===== src/rtl/riscv_pkg.sv =====
// Shared fetch-stage types and constants.
// Holds the fetch FSM encoding and the reset-time instruction/PC values.
package riscv_pkg;

    typedef enum logic [1:0] {
        IDLE  = 2'd0,
        FETCH = 2'd1,
        HOLD  = 2'd2
    } fetch_state_t;

    localparam logic [31:0] NOP_INST         = 32'h0000_0013;
    localparam logic [31:0] RESET_PC_DEFAULT = 32'h0000_0000;

endpackage


===== src/rtl/pc_reg.sv =====
// Program counter with next-PC select and +4 adder; updates only on load.
// Latency: pc moves one edge after load; pc_plus4 is combinational from pc.
module pc_reg #(
    parameter logic [31:0] RESET_PC = riscv_pkg::RESET_PC_DEFAULT
) (
    input  logic        clk,
    input  logic        rst,
    input  logic        load,
    input  logic        sel,
    input  logic [31:0] target,
    output logic [31:0] pc,
    output logic [31:0] pc_plus4
);

    logic [31:0] pc_next;

    assign pc_plus4 = pc + 32'd4;

    // Redirect targets are forced word-aligned: bits 1:0 are dropped.
    always_comb begin
        pc_next = sel ? {target[31:2], 2'b00} : pc_plus4;
    end

    always_ff @(posedge clk or posedge rst) begin
        if (rst) begin
            pc <= RESET_PC;
        end else if (load) begin
            pc <= pc_next;
        end
    end

endmodule


===== src/rtl/inst_fetch.sv =====
// Instruction fetch: IDLE -> FETCH (request until ack) -> HOLD (present until accepted).
// Latency: inst valid the edge after ack; stall holds the instruction in HOLD indefinitely.
module inst_fetch #(
    parameter logic [31:0] RESET_PC = riscv_pkg::RESET_PC_DEFAULT,
    parameter logic [31:0] NOP_INST = riscv_pkg::NOP_INST
) (
    input  logic        clk,
    input  logic        rst,
    input  logic        PCSel,
    input  logic [31:0] alu_target,
    input  logic        stall,
    output logic        imem_req,
    output logic [31:0] imem_addr,
    input  logic        imem_ack,
    input  logic [31:0] imem_rdata,
    output logic [31:0] inst,
    output logic [31:0] pc,
    output logic [31:0] pc_plus4,
    output logic        inst_valid,
    output logic        misalign,
    output logic [31:0] inst_count
);

    import riscv_pkg::*;

    fetch_state_t state, state_next;
    logic         accept;

    pc_reg #(
        .RESET_PC (RESET_PC)
    ) u_pc_reg (
        .clk      (clk),
        .rst      (rst),
        .load     (accept),
        .sel      (PCSel),
        .target   (alu_target),
        .pc       (pc),
        .pc_plus4 (pc_plus4)
    );

    assign imem_addr = pc;

    always_ff @(posedge clk or posedge rst) begin
        if (rst) begin
            state <= IDLE;
        end else begin
            state <= state_next;
        end
    end

    always_comb begin
        state_next = state;
        accept     = 1'b0;
        case (state)
            IDLE:  state_next = FETCH;
            FETCH: if (imem_ack) state_next = HOLD;
            HOLD: begin
                if (!stall) begin
                    accept     = 1'b1;
                    state_next = FETCH;
                end
            end
            default: state_next = IDLE;
        endcase
    end

    // imem_req is registered from the next state so it is asserted throughout FETCH.
    always_ff @(posedge clk or posedge rst) begin
        if (rst) begin
            imem_req   <= 1'b0;
            inst       <= NOP_INST;
            inst_valid <= 1'b0;
            misalign   <= 1'b0;
            inst_count <= 32'd0;
        end else begin
            imem_req <= (state_next == FETCH);
            if (state == FETCH && imem_ack) begin
                inst       <= imem_rdata;
                inst_valid <= 1'b1;
            end
            if (accept) begin
                inst       <= NOP_INST;
                inst_valid <= 1'b0;
                inst_count <= inst_count + 32'd1;
                if (PCSel && alu_target[1]) begin
                    misalign <= 1'b1;
                end
            end
        end
    end

endmodule


===== config.mk =====
export PLATFORM = ihp-sg13g2
export DESIGN_NAME = inst_fetch
export DESIGN_NICKNAME = d
export VERILOG_FILES = /design/src/rtl/riscv_pkg.sv /design/src/rtl/pc_reg.sv /design/src/rtl/inst_fetch.sv
export SDC_FILE = /design/constraint.sdc
export NUM_CORES = 1
export LEC_CHECK = 0
export BUFFER_PORTS_ARGS = -buffer_cell sg13g2_buf_2
export CAP_MARGIN = 20
export CELL_PAD_IN_SITES_DETAIL_PLACEMENT = 1
export CELL_PAD_IN_SITES_GLOBAL_PLACEMENT = 1
export CORE_MARGIN = 20
export CORE_UTILIZATION = 40
export CTS_BUF_LIST = sg13g2_buf_4 sg13g2_buf_8
export DETAILED_ROUTE_END_ITERATION = 7
export GPL_ROUTABILITY_DRIVEN = 0
export HOLD_SLACK_MARGIN = 0.05
export PLACE_DENSITY_LB_ADDON = 0.1
export SLEW_MARGIN = 5
export SYNTH_ARGS = -nofsm -noshare
export SYNTH_HDL_FRONTEND = slang
export SYNTH_SLANG_ARGS = --single-unit

===== constraint.sdc =====
create_clock -name clk -period 5 [get_ports clk]
set_input_delay 1 -clock clk [delete_from_list [all_inputs] [get_ports clk]]
set_output_delay 1 -clock clk [all_outputs]
set_load 0.02 [all_outputs]

---- Word-level counts from Yosys, hierarchy flattened ----
Index checks and enable logic that the tools add are counted.
storage, ports and cells
  bits in registers ....................... 101
  bits of input ports ..................... 69
  output and inout port bits .............. 163
  word-level logic and storage cells ...... 27
operators by class
  $add $sub $neg .......................... 2
  equal/unequal tests ..................... 3
  muxes and demuxes ....................... 10
  reductions and logical operators ........ 5
operators with widths
  operator               count
  $mux 32                3
  $add 32x1->32 const B  1
  $add 32x3->32 const B  1
  $pmux 2 s3             1
  $eq 2x1->1 const B     2
  $mux 1                 4
  $mux 2                 2
  $eq 2x2->1 const B     1
  $logic_and 1x1->1      2
  $logic_not 2->1        1
  $reduce_and 2->1       1
  $reduce_bool 2->1      1

---- Longest topological paths before layout ----
Gate-level depths: netlist (run 1).
  depth after elaboration ................. 4
  gate-level depth with buffers ........... 9
  gate-level depth less buffers ........... 5

---- By module ----
From an unflattened synthesis (run 1), not the netlist that was laid out.
unflattened totals
  cells, all modules ...................... 557
  area, all modules ....................... 9,286.1 sq um
by module, submodules not included
  module      times used  cells an instance  area each (sq um)  sequential area each (sq um)
  inst_fetch  1           276                5,258.8            3,331.2
  pc_reg      1           281                4,027.3            1,469.7

---- Least setup slack after synthesis (run 1) ----
No wires, ideal clock.
  kind .................................... register to output
  start ................................... reg u_pc_reg.pc[2]
  end ..................................... out pc_plus4[30]
  arrival ................................. 1.302 ns
  data required time ...................... 4.000 ns
  slack ................................... 2.698 ns
  cell stages (with the launch flop) ...... 9
  path buffers ............................ 3
  cell sequence ........................... dfrbpq_1 > buf_2 > nand4_1 > buf_1 > nor4_2 > and2_1 > buf_2 > nand3_1 > xnor2_1
between the ends
  cells in the longest elaborated chain, start to end .. 1
RTL lines
  what                    RTL line          text
  from (decl)             pc_reg.sv:11      output logic [31:0] pc,
  from (signal assigned)  pc_reg.sv:28      pc <= pc_next;
  $add 32x3->32           pc_reg.sv:17      assign pc_plus4 = pc + 32'd4;
  to (decl)               inst_fetch.sv:18  output logic [31:0] pc_plus4,
No other way between the ends.

---- Worst setup path in the final report (run 1) ----
  start ................................... reg u_pc_reg.pc[15]
  end ..................................... out pc_plus4[26]
The elaborated chain is that of the path after synthesis.

==> metrics.yaml, run 1 <==
run_status:
  status: "finished with violations"
  violations: "fanout limit"
synthesis:
  synth-compound-area-share_pct: 11.23
  synthMuxAreaShare_pct: 0.9551
  synth_comb_area_leader: "simple AND/OR/NAND/NOR gates"
  syn-cell-area_sq_um: 9500
  synth_simple_gate_area_share_pct: 18.11
  yosysSeqAreaShare_pct: 50.54
  synthXorXnorAreaFrac_pct: 9.322
  synthCells: 588
  ys_ff_latch: 98
  ys_types: 30
  synth_ff_type: "dfrbpq_1"
  postSynthAreaPerCell_sq_um: 16.16
  ys_warn_count: 1
place:
  port_buffers: 224
  dp_slack_ns: 2.355
  hpwl_microns: 20810
global_route:
  track_usage_pct: 8.934
  antenna_found_initial: 0
  grt-ovfl-total: 0
  grt_pass1_wl_microns: 37940
  grt_pass1_vias: 5143
  grt_max_degree: 17
die:
  die_w_microns: 194.1
  taps: 0
  initial_utilization_pct: 40.91
  core_area_sq_um: 23220
  die-area_sq_um: 37680
  ioPinCount: 232
  rows: 40
  dieHeight_microns: 194.1
clock_tree:
  postCtsHoldBufs: 0
  clk_pin_slew_ns: 0.03
  cts_tree: "built"
  cts_setup_buffers: 0
  cts_resized: 0
  cts_inserted_buffers: 17
  cts_num_sinks: 98
  htree_num_levels: 4
  cts_root_buf: "buf_8"
  cts_max_path_buffers: 2
  clk_latency_ns: 0.23
hold_path:
  hold_class: "reg2reg"
sta:
  drv_fanout: 1
  worstMarginPinSlew_ns: 0.4049
  drv_slew: 0
  fin_crit_sh_pct: 58.18
  holdWs_ns: 0.2728
  clock.fmax_mhz: 343.8
  rsz0062_at_grt: "false"
  finalSetupTns_ns: 0
  relSlewSlack_pct: 83.85
  min_period_ns: 2.909
  finalWorstSetupSlack_ns: 2.091
  fin_skew_ns: 0.005080
  final-hold-violation-count: 0
  setup_viol: 0
drt:
  routed_wl_microns: 25450
  drc: 0
  vias: 4752
  firstDrtPassIters: 4
  ant_nets: 0
  wl_per_cell_microns: 31.11
  drt_iter0_markers: 185
  routed_via_density: 5.809
setup_path:
  worstPathRequired_ns: 4.00
  cp-start-kind: "register"
  critical_path_class: "reg2out"
  r2r_slack_ns: 3.23
  end_kind: "primary output"
  cp_data_arrival_time_ns: 1.91
  critPathMaxFanout: 7
layout:
  drive_above_1_share_pct: 30.20
  area_growth_syn_to_layout_pct: 24.12
  final.fill_count: 1630
  fin_nets: 875
  layout_common_cells: "buf_2, dfrbpq_1, inv_1"
  final_common_cell: "buf_2"
  num_antenna_cells: 0
pwr:
  finalPower_mw: 3.097
  power_leakage_nw: 701.0
  powerDensity_nw_per_um2: 262.6
  peakVddDrop_uv: 3449
run:
  drv_cap: 0
-- critical path, cell delays in order, from the launching register on --
cell      delay (ns)
dfrbpq_1        0.27
nand3_1         0.34
nor4_1          0.43
nand3_1         0.32
xnor2_1         0.17
buf_2           0.14
-- cells by family after synthesis --
kind of cell / Yosys count
compound gates: 104
xor+xnor: 61
flops: 98
mux: 5
simple gates: 183
buf+inv: 136
other cells: 1
-- power breakdown --
part	switching, mW	internal, mW
clock	0.211	0.257
sequential	0.158	1.38
combinational	0.678	0.411
total	1.05	2.05
-- synth_stat cells (2+ instances only) --
master	number	area, sq um
or4_1	5	72.58
dfrbpq_1	98	4801
a221oi_1	5	72.58
nor4_2	5	108.9
nand4_1	13	141.5
and4_1	2	29.03
mux2_1	5	90.72
a21oi_1	14	127.0
nand3b_1	5	63.50
nor3_1	13	117.9
xor2_1	20	290.3
and3_1	5	63.50
a22oi_1	44	477.3
and2_1	8	72.58
nand3_1	33	299.4
a21o_1	5	63.50
nand2_1	40	290.3
buf_4	3	43.55
nand2b_1	13	117.9
o21ai_1	36	326.6
buf_1	72	522.5
buf_2	8	72.58
or2_1	4	36.29
inv_1	53	288.5
nor4_1	8	87.09
nor2_1	27	196.0
xnor2_1	41	595.1
-- layout make-up --
cell class / count / area, sq um / area share (%)
Tie cell: 6 / 43.55 / 0.3693
Sequential cell: 98 / 4801 / 40.71
Inverter: 53 / 288.5 / 2.447
Clock inverter: 14 / 76.20 / 0.6463
Multi-Input combinational cell: 353 / 3765 / 31.93
Timing Repair Buffer: 277 / 2417 / 20.50
Clock buffer: 17 / 401.0 / 3.401
-- final timing paths --
path	to	from	cells past startpoint
max reg2reg	u_pc_reg.pc[28]	u_pc_reg.pc[15]	5
min in group asynchronous	inst_count[24]	rst	2
min reg2reg	inst_count[31]	inst_count[31]	1
max in group asynchronous	inst[20]	rst	7
min	inst_count[31]	inst_count[31]	1
max	pc_plus4[26]	u_pc_reg.pc[15]	5
-- per-layer routing --
| metal | share of wire [%] | GRT usage (%) | vias up | routed length [microns] |
|---|---|---|---|---|
| Metal1 | - | - | 2470 | - |
| Metal2 | 53 | 22.58 | 2232 | 13530 |
| Metal3 | 45 | 14.07 | 50 | 11460 |
| Metal4 | 1.8 | 0 | 0 | 449 |
| Metal5 | 0 | 0 | - | 0 |
-- metrics by stage --
stage	util, %	instance area [sq um]	std cells
6_report	50.77	11790	818
3_3_place_gp	48.72	11310	787
5_1_grt	50.77	11790	818
4_1_cts	50.77	11790	818
2_1_floorplan	-	9536	593
3_5_place_dp	48.72	11310	787
(Power assumes the default switching activity.)
==> run 2, diff against run 1 <==
--- a/config.mk
+++ b/config.mk
@@ -10,7 +10,7 @@
 export CELL_PAD_IN_SITES_DETAIL_PLACEMENT = 1
 export CELL_PAD_IN_SITES_GLOBAL_PLACEMENT = 1
 export CORE_MARGIN = 20
-export CORE_UTILIZATION = 40
+export CORE_UTILIZATION = 39
 export CTS_BUF_LIST = sg13g2_buf_4 sg13g2_buf_8
 export DETAILED_ROUTE_END_ITERATION = 7
 export GPL_ROUTABILITY_DRIVEN = 0
==> constraint.sdc (replaced) <==
create_clock -name clk -period 2.9 [get_ports clk]
set_input_delay 0.58 -clock clk [delete_from_list [all_inputs] [get_ports clk]]
set_output_delay 0.58 -clock clk [all_outputs]
set_load 0.02 [all_outputs]
==> run 2 against run 1 <==
The run still ends with fanout limit unresolved. Via count decreased by 0.82%. Wire length decreased by 0.80%. Die area increased by 2.0%. Register-to-register slack got worse by 2.0 ns. Cell count increased by 0.49%. Non-clock buffer count increased by 4. Sequential cell count unchanged. Global-route usage decreased by 0.26 points. Worst setup slack got worse by 1.6 ns. Clock power increased by 72%. Worst hold slack improved by 0.0096 ns. Largest power group unchanged.
==> metrics.yaml, run 2 (synthesis gave the netlist of run 1 again) <==
global_route:
  grt_util_metal3_pct: 14.36  # was 14.07%
  track_usage_pct: 8.677  # was 8.934%
  grt_max_degree: 17  # unchanged
  grt_pass1_wl_microns: 38240  # was 37940 microns
  grt_pass1_vias: 5159  # was 5143
  grt-ovfl-total: 0  # unchanged
  antenna_found_initial: 0  # unchanged
  grt.busiest_layer: "Metal2"  # unchanged
  metal4_usage_pct: 0  # unchanged
  metal2_usage_pct: 21.07  # was 22.58%
setup_path:
  critical_path_class: "reg2out"  # unchanged
  cp-start-kind: "register"  # unchanged
  end_kind: "primary output"  # unchanged
  cp_data_arrival_time_ns: 1.84  # was 1.91 ns
  r2r_slack_ns: 1.21  # was 3.23 ns
  critPathMaxFanout: 7  # unchanged
  worstPathRequired_ns: 2.32  # was 4.00 ns
run:
  drv_cap: 0  # unchanged
sta:
  clock.fmax_mhz: 412.7
  fin_skew_ns: 0.009118  # was 0.005080 ns
  fin_crit_sh_pct: 83.55
  finalSetupTns_ns: 0  # unchanged
  drv_slew: 0  # unchanged
  min_period_ns: 2.423
  final-hold-violation-count: 0  # unchanged
  rsz0062_at_grt: "false"  # unchanged
  finalWorstSetupSlack_ns: 0.4771  # was 2.091 ns
  worstMarginPinSlew_ns: 0.4390  # was 0.4049 ns
  drv_fanout: 1  # unchanged
  relSlewSlack_pct: 82.49  # was 83.85%
  setup_viol: 0  # unchanged
place:
  hpwl_microns: 20860  # was 20810 microns
  port_buffers: 224  # unchanged
  dp_slack_ns: 0.7236  # was 2.355 ns
layout:
  final.fill_count: 1651  # was 1630
  seq_area_sq_um: 4801  # unchanged
  area_growth_syn_to_layout_pct: 24.43  # was 24.12%
  multi_input_area_sq_um: 3765  # unchanged
  num_antenna_cells: 0  # unchanged
  final_common_cell: "buf_2"  # unchanged
  layout_common_cells: "buf_2, dfrbpq_1, inv_1"  # unchanged
  fin_nets: 879  # was 875
  drive_above_1_share_pct: 30.05  # was 30.20%
drt:
  routed_wl_microns: 25240  # was 25450 microns
  drt_iter0_markers: 158  # was 185
  ant_nets: 0  # unchanged
  routed_via_density: 5.734  # was 5.809
  wl_per_cell_microns: 30.71  # was 31.11 microns
  firstDrtPassIters: 4  # unchanged
  drc: 0  # unchanged
  vias: 4713  # was 4752
die:
  initial_utilization_pct: 40.40  # was 40.91%
  ioPinCount: 232  # unchanged
  die-area_sq_um: 38450  # was 37680 sq um
  rows: 40  # unchanged
  core_area_sq_um: 23510  # was 23220 sq um
  taps: 0  # unchanged
  die_w_microns: 196.1  # was 194.1 microns
  dieHeight_microns: 196.1  # was 194.1 microns
clock_tree:
  cts_num_sinks: 98  # unchanged
  clk_pin_slew_ns: 0.03  # about the same
  cts_resized: 0  # unchanged
  cts_max_path_buffers: 2  # unchanged
  cts_tree: "built"  # unchanged
  cts_inserted_buffers: 17  # unchanged
  cts_setup_buffers: 0  # unchanged
  htree_num_levels: 4  # unchanged
  postCtsHoldBufs: 0  # unchanged
  clk_latency_ns: 0.24  # was 0.23 ns
  cts_root_buf: "buf_8"  # unchanged
hold_path:
  hold_class: "reg2reg"  # unchanged
pwr:
  power_leakage_nw: 719.3  # was 701.0 nW
  peakVddDrop_uv: 5387  # was 3449 uV
  finalPower_mw: 5.331  # was 3.097 mW
  powerDensity_nw_per_um2: 451.0  # was 262.6 nW/um^2
run_status:
  status: "finished with violations"  # unchanged
  violations: "fanout limit"  # unchanged
[run 2: cell types whose count changed in the layout (fill, tap and decap cells not counted)]
cell   previous run  this run
buf_1            53        57
[run 2: report_power, final]
group / switching, mW / internal (mW)
Sequential: 0.268 / 2.38
Clock: 0.360 / 0.442
Combinational: 1.17 / 0.709
Total: 1.80 / 3.53
[run 2: path summary, 6_finish.rpt]
path                            startpoint         endpoint  depth (start not counted)
setup / recovery           u_pc_reg.pc[15]     pc_plus4[28]                          5
hold / removal                    misalign         misalign                          1
setup reg to reg           u_pc_reg.pc[15]  u_pc_reg.pc[28]                          5
hold reg to reg                   misalign         misalign                          1
max in group asynchronous              rst   inst_count[31]                          5
min in group asynchronous              rst         inst[23]                          2
[run 2: worst max-delay path, stage by stage, from the launching register on]
cell,delay [ns]
dfrbpq_1,0.25
nand3_1,0.34
nor4_1,0.39
nand3_1,0.30
xnor2_1,0.18
buf_2,0.14
[run 2: metal layers]
layer | wire [microns] | vias to the layer above | part of all wire, %
Metal1 | - | 2483 | -
Metal4 | 267 | 0 | 1.1
Metal3 | 11740 | 42 | 47
Metal5 | 0 | - | 0
Metal2 | 13240 | 2188 | 52
[run 2: area by class of cell]
class                   instances  area share [%]
flip-flops and latches         98           40.61
clock buffers                  17           3.392
tie cells                       6          0.3684
repair buffers                281           20.69
clock inverters                14          0.6447
multi-input cells             353           31.85
inverters                      53           2.441
[run 2: metrics by stage]
| stage | hold WS, ns | util [%] | std cells | area [sq um] |
|---|---|---|---|---|
| finish | 0.2825 | 50.27 | 822 | 11820 |
| CTS | 0.2880 | 50.27 | 822 | 11820 |
| global route | 0.3018 | 50.27 | 822 | 11820 |
| detailed placement | 0.2789 | 48.24 | 791 | 11340 |
| floorplan | 0.2625 | - | 593 | 9536 |
| global placement | 0.2678 | 48.24 | 791 | 11340 |
==> run 3, diff against run 2 <==
==> constraint.sdc (replaced) <==
create_clock -name clk -period 2.24 [get_ports clk]
set_input_delay 0.448 -clock clk [delete_from_list [all_inputs] [get_ports clk]]
set_output_delay 0.448 -clock clk [all_outputs]
set_load 0.02 [all_outputs]
==> run 3 against run 2 <==
The run still ends with fanout limit unresolved. Clock power up 28%. Non-clock buffer count up 19. Clock-buffer cell count unchanged. Total power up 30%. Final area up 1.8%. Worst hold slack better by 0.0090 ns. Die area unchanged. Critical path type unchanged.
==> metrics.yaml, run 3 (synthesis gave the netlist of run 1 again) <==
sta:
  drv_fanout: 1  # unchanged
  rsz0062_at_grt: "true"  # was false
  final-hold-violation-count: 0  # unchanged
  fin_crit_sh_pct: 95.61
  worstMarginPinSlew_ns: 0.3533  # was 0.4390 ns
  drv_slew: 0  # unchanged
  relSlewSlack_pct: 85.91  # was 82.49%
  clock.fmax_mhz: 466.9
  finalWorstSetupSlack_ns: 0.09843  # was 0.4771 ns
  finalSetupTns_ns: 0  # unchanged
  setup_viol: 0  # unchanged
  fin_skew_ns: 0.007614  # was 0.009118 ns
  min_period_ns: 2.142
global_route:
  track_usage_pct: 8.740  # was 8.677%
  grt_max_degree: 17  # unchanged
  grt-ovfl-total: 0  # unchanged
  antenna_found_initial: 0  # unchanged
  grt_pass1_vias: 5260  # was 5159
  grt_pass1_wl_microns: 38690  # was 38240 microns
pwr:
  swShare_pct: 33.74  # was 33.70%
  pwr-share-clk_pct: 14.9  # was 15.1%
  peakVddDrop_uv: 8611  # was 5387 uV
  power_frac_comb_pct: 35.5  # was 35.2%
  netSwitchingPower_mw: 2.339  # was 1.796 mW
  cellInternalPower_mw: 4.592  # was 3.534 mW
  powerDensity_nw_per_um2: 576.1  # was 451.0 nW/um^2
  power_leakage_nw: 700.0  # was 719.3 nW
  seq_power_share_pct: 49.6  # was 49.7%
drt:
  routed_wl_microns: 25530  # was 25240 microns
  drc: 0  # unchanged
  ant_nets: 0  # unchanged
  wl_per_cell_microns: 30.35  # was 30.71 microns
  routed_via_density: 5.706  # was 5.734
  drt_iter0_markers: 241  # was 158
  firstDrtPassIters: 4  # unchanged
  vias: 4799  # was 4713
setup_path:
  end_kind: "primary output"  # unchanged
  r2r_start: "inst_count[14]"  # was u_pc_reg.pc[15]
  cp_data_arrival_time_ns: 1.69  # was 1.84 ns
  critPathMaxFanout: 7  # unchanged
  r2r.worst_path.cells: 6  # was 5
  r2r-end: "inst_count[29]"  # was u_pc_reg.pc[28]
  critical_path_class: "reg2out"  # unchanged
  worstPathRequired_ns: 1.79  # was 2.32 ns
  cp-start-kind: "register"  # unchanged
  r2r_slack_ns: 0.59  # was 1.21 ns
hold_path:
  hold_class: "reg2reg"  # unchanged
  hold_depth: 1  # unchanged
  hold_start: "misalign"  # unchanged
  hold_end: "misalign"  # unchanged
layout:
  final_util_pct: 51.17  # was 50.27%
  drive_above_1_share_pct: 30.80  # was 30.05%
  final_common_cell: "buf_2"  # unchanged
  fin_nets: 898  # was 879
  seq_area_sq_um: 4801  # unchanged
  design_area_sq_um: 12030  # was 11820 sq um
  layout_common_cells: "buf_2, dfrbpq_1, buf_1"  # was buf_2, dfrbpq_1, inv_1
  fin_cells: 841  # was 822
  num_antenna_cells: 0  # unchanged
  area_growth_syn_to_layout_pct: 26.66  # was 24.43%
  multi_input_area_sq_um: 3808  # was 3765 sq um
  final.fill_count: 1669  # was 1651
place:
  dp.cells: 802  # was 791
  dp_slack_ns: 0.2340  # was 0.7236 ns
  placed_area_sq_um: 11430  # was 11340 sq um
  port_buffers: 224  # unchanged
  hpwl_microns: 21040  # was 20860 microns
run:
  drv_cap: 0  # unchanged
clock_tree:
  clk_pin_slew_ns: 0.03  # about the same
  cts_inserted_buffers: 17  # unchanged
  cts_tree: "built"  # unchanged
  cts_num_sinks: 98  # unchanged
  cts_root_buf: "buf_8"  # unchanged
  cts_max_path_buffers: 2  # unchanged
  postCtsHoldBufs: 0  # unchanged
  htree_num_levels: 4  # unchanged
  clk_latency_ns: 0.23  # was 0.24 ns
die:
  core_area_sq_um: 23510  # unchanged
  die_w_microns: 196.1  # unchanged
  initial_utilization_pct: 40.40  # unchanged
  rows: 40  # unchanged
  ioPinCount: 232  # unchanged
  die-area_sq_um: 38450  # unchanged
  taps: 0  # unchanged
  dieHeight_microns: 196.1  # unchanged
run_status:
  violations: "fanout limit"  # unchanged
  status: "finished with violations"  # unchanged
## run 3: layout make-up
cell class,count,area share [%]
clock buffer,17,3.332
sequential,98,39.90
timing repair buffer,300,21.71
multi-input combinational,353,31.65
tie,6,0.3619
inverter,53,2.413
clock inverter,14,0.6333
## run 3: how the worst max path moves through the flow
stage                    startpoint      endpoint
floorplan            u_pc_reg.pc[2]  pc_plus4[30]
global placement    u_pc_reg.pc[12]  pc_plus4[29]
detailed placement  u_pc_reg.pc[10]  pc_plus4[29]
CTS                  u_pc_reg.pc[4]  pc_plus4[29]
global route        u_pc_reg.pc[15]  pc_plus4[30]
finish              u_pc_reg.pc[15]  pc_plus4[30]
## run 3: routing by layer
layer	vias up	global-route usage [%]	wire (microns)
Metal1	2524	-	-
Metal2	2243	21.30	13640
Metal3	32	14.40	11720
Metal4	0	0	172
Metal5	-	0	0
## run 3: repair_timing
action,4_1_cts,5_1_grt
setup buffers,3,5
setup endpoints to repair,1,10
gates resized for setup,0,4
pin swaps,1,3
gates cloned,0,0
## run 3: power by group through the flow
stage | Clock, mW | Combinational (mW) | Sequential (mW)
floorplan | 0 | 1.25 | 3.62
global placement | 0 | 2.44 | 3.43
detailed placement | 0 | 2.49 | 3.46
CTS | 1.06 | 2.50 | 3.44
global route | 1.12 | 2.69 | 3.50
finish | 1.03 | 2.46 | 3.44
## run 3: stage by stage
stage          hold slack [ns]  power, mW
5_1_grt                 0.3042      7.312
2_1_floorplan           0.2625      4.872
4_1_cts                 0.2951      7.003
3_5_place_dp            0.2813      5.949
3_3_place_gp            0.2672      5.877
6_report                0.2915      6.932
## run 3: worst max-delay path, cell delays in order (launching register included)
cell and delay [ns]:
dfrbpq_1 0.26, nand3_1 0.20, nor4_1 0.36, and2_1 0.23, nand3_1 0.14, xnor2_1 0.13, buf_2 0.13
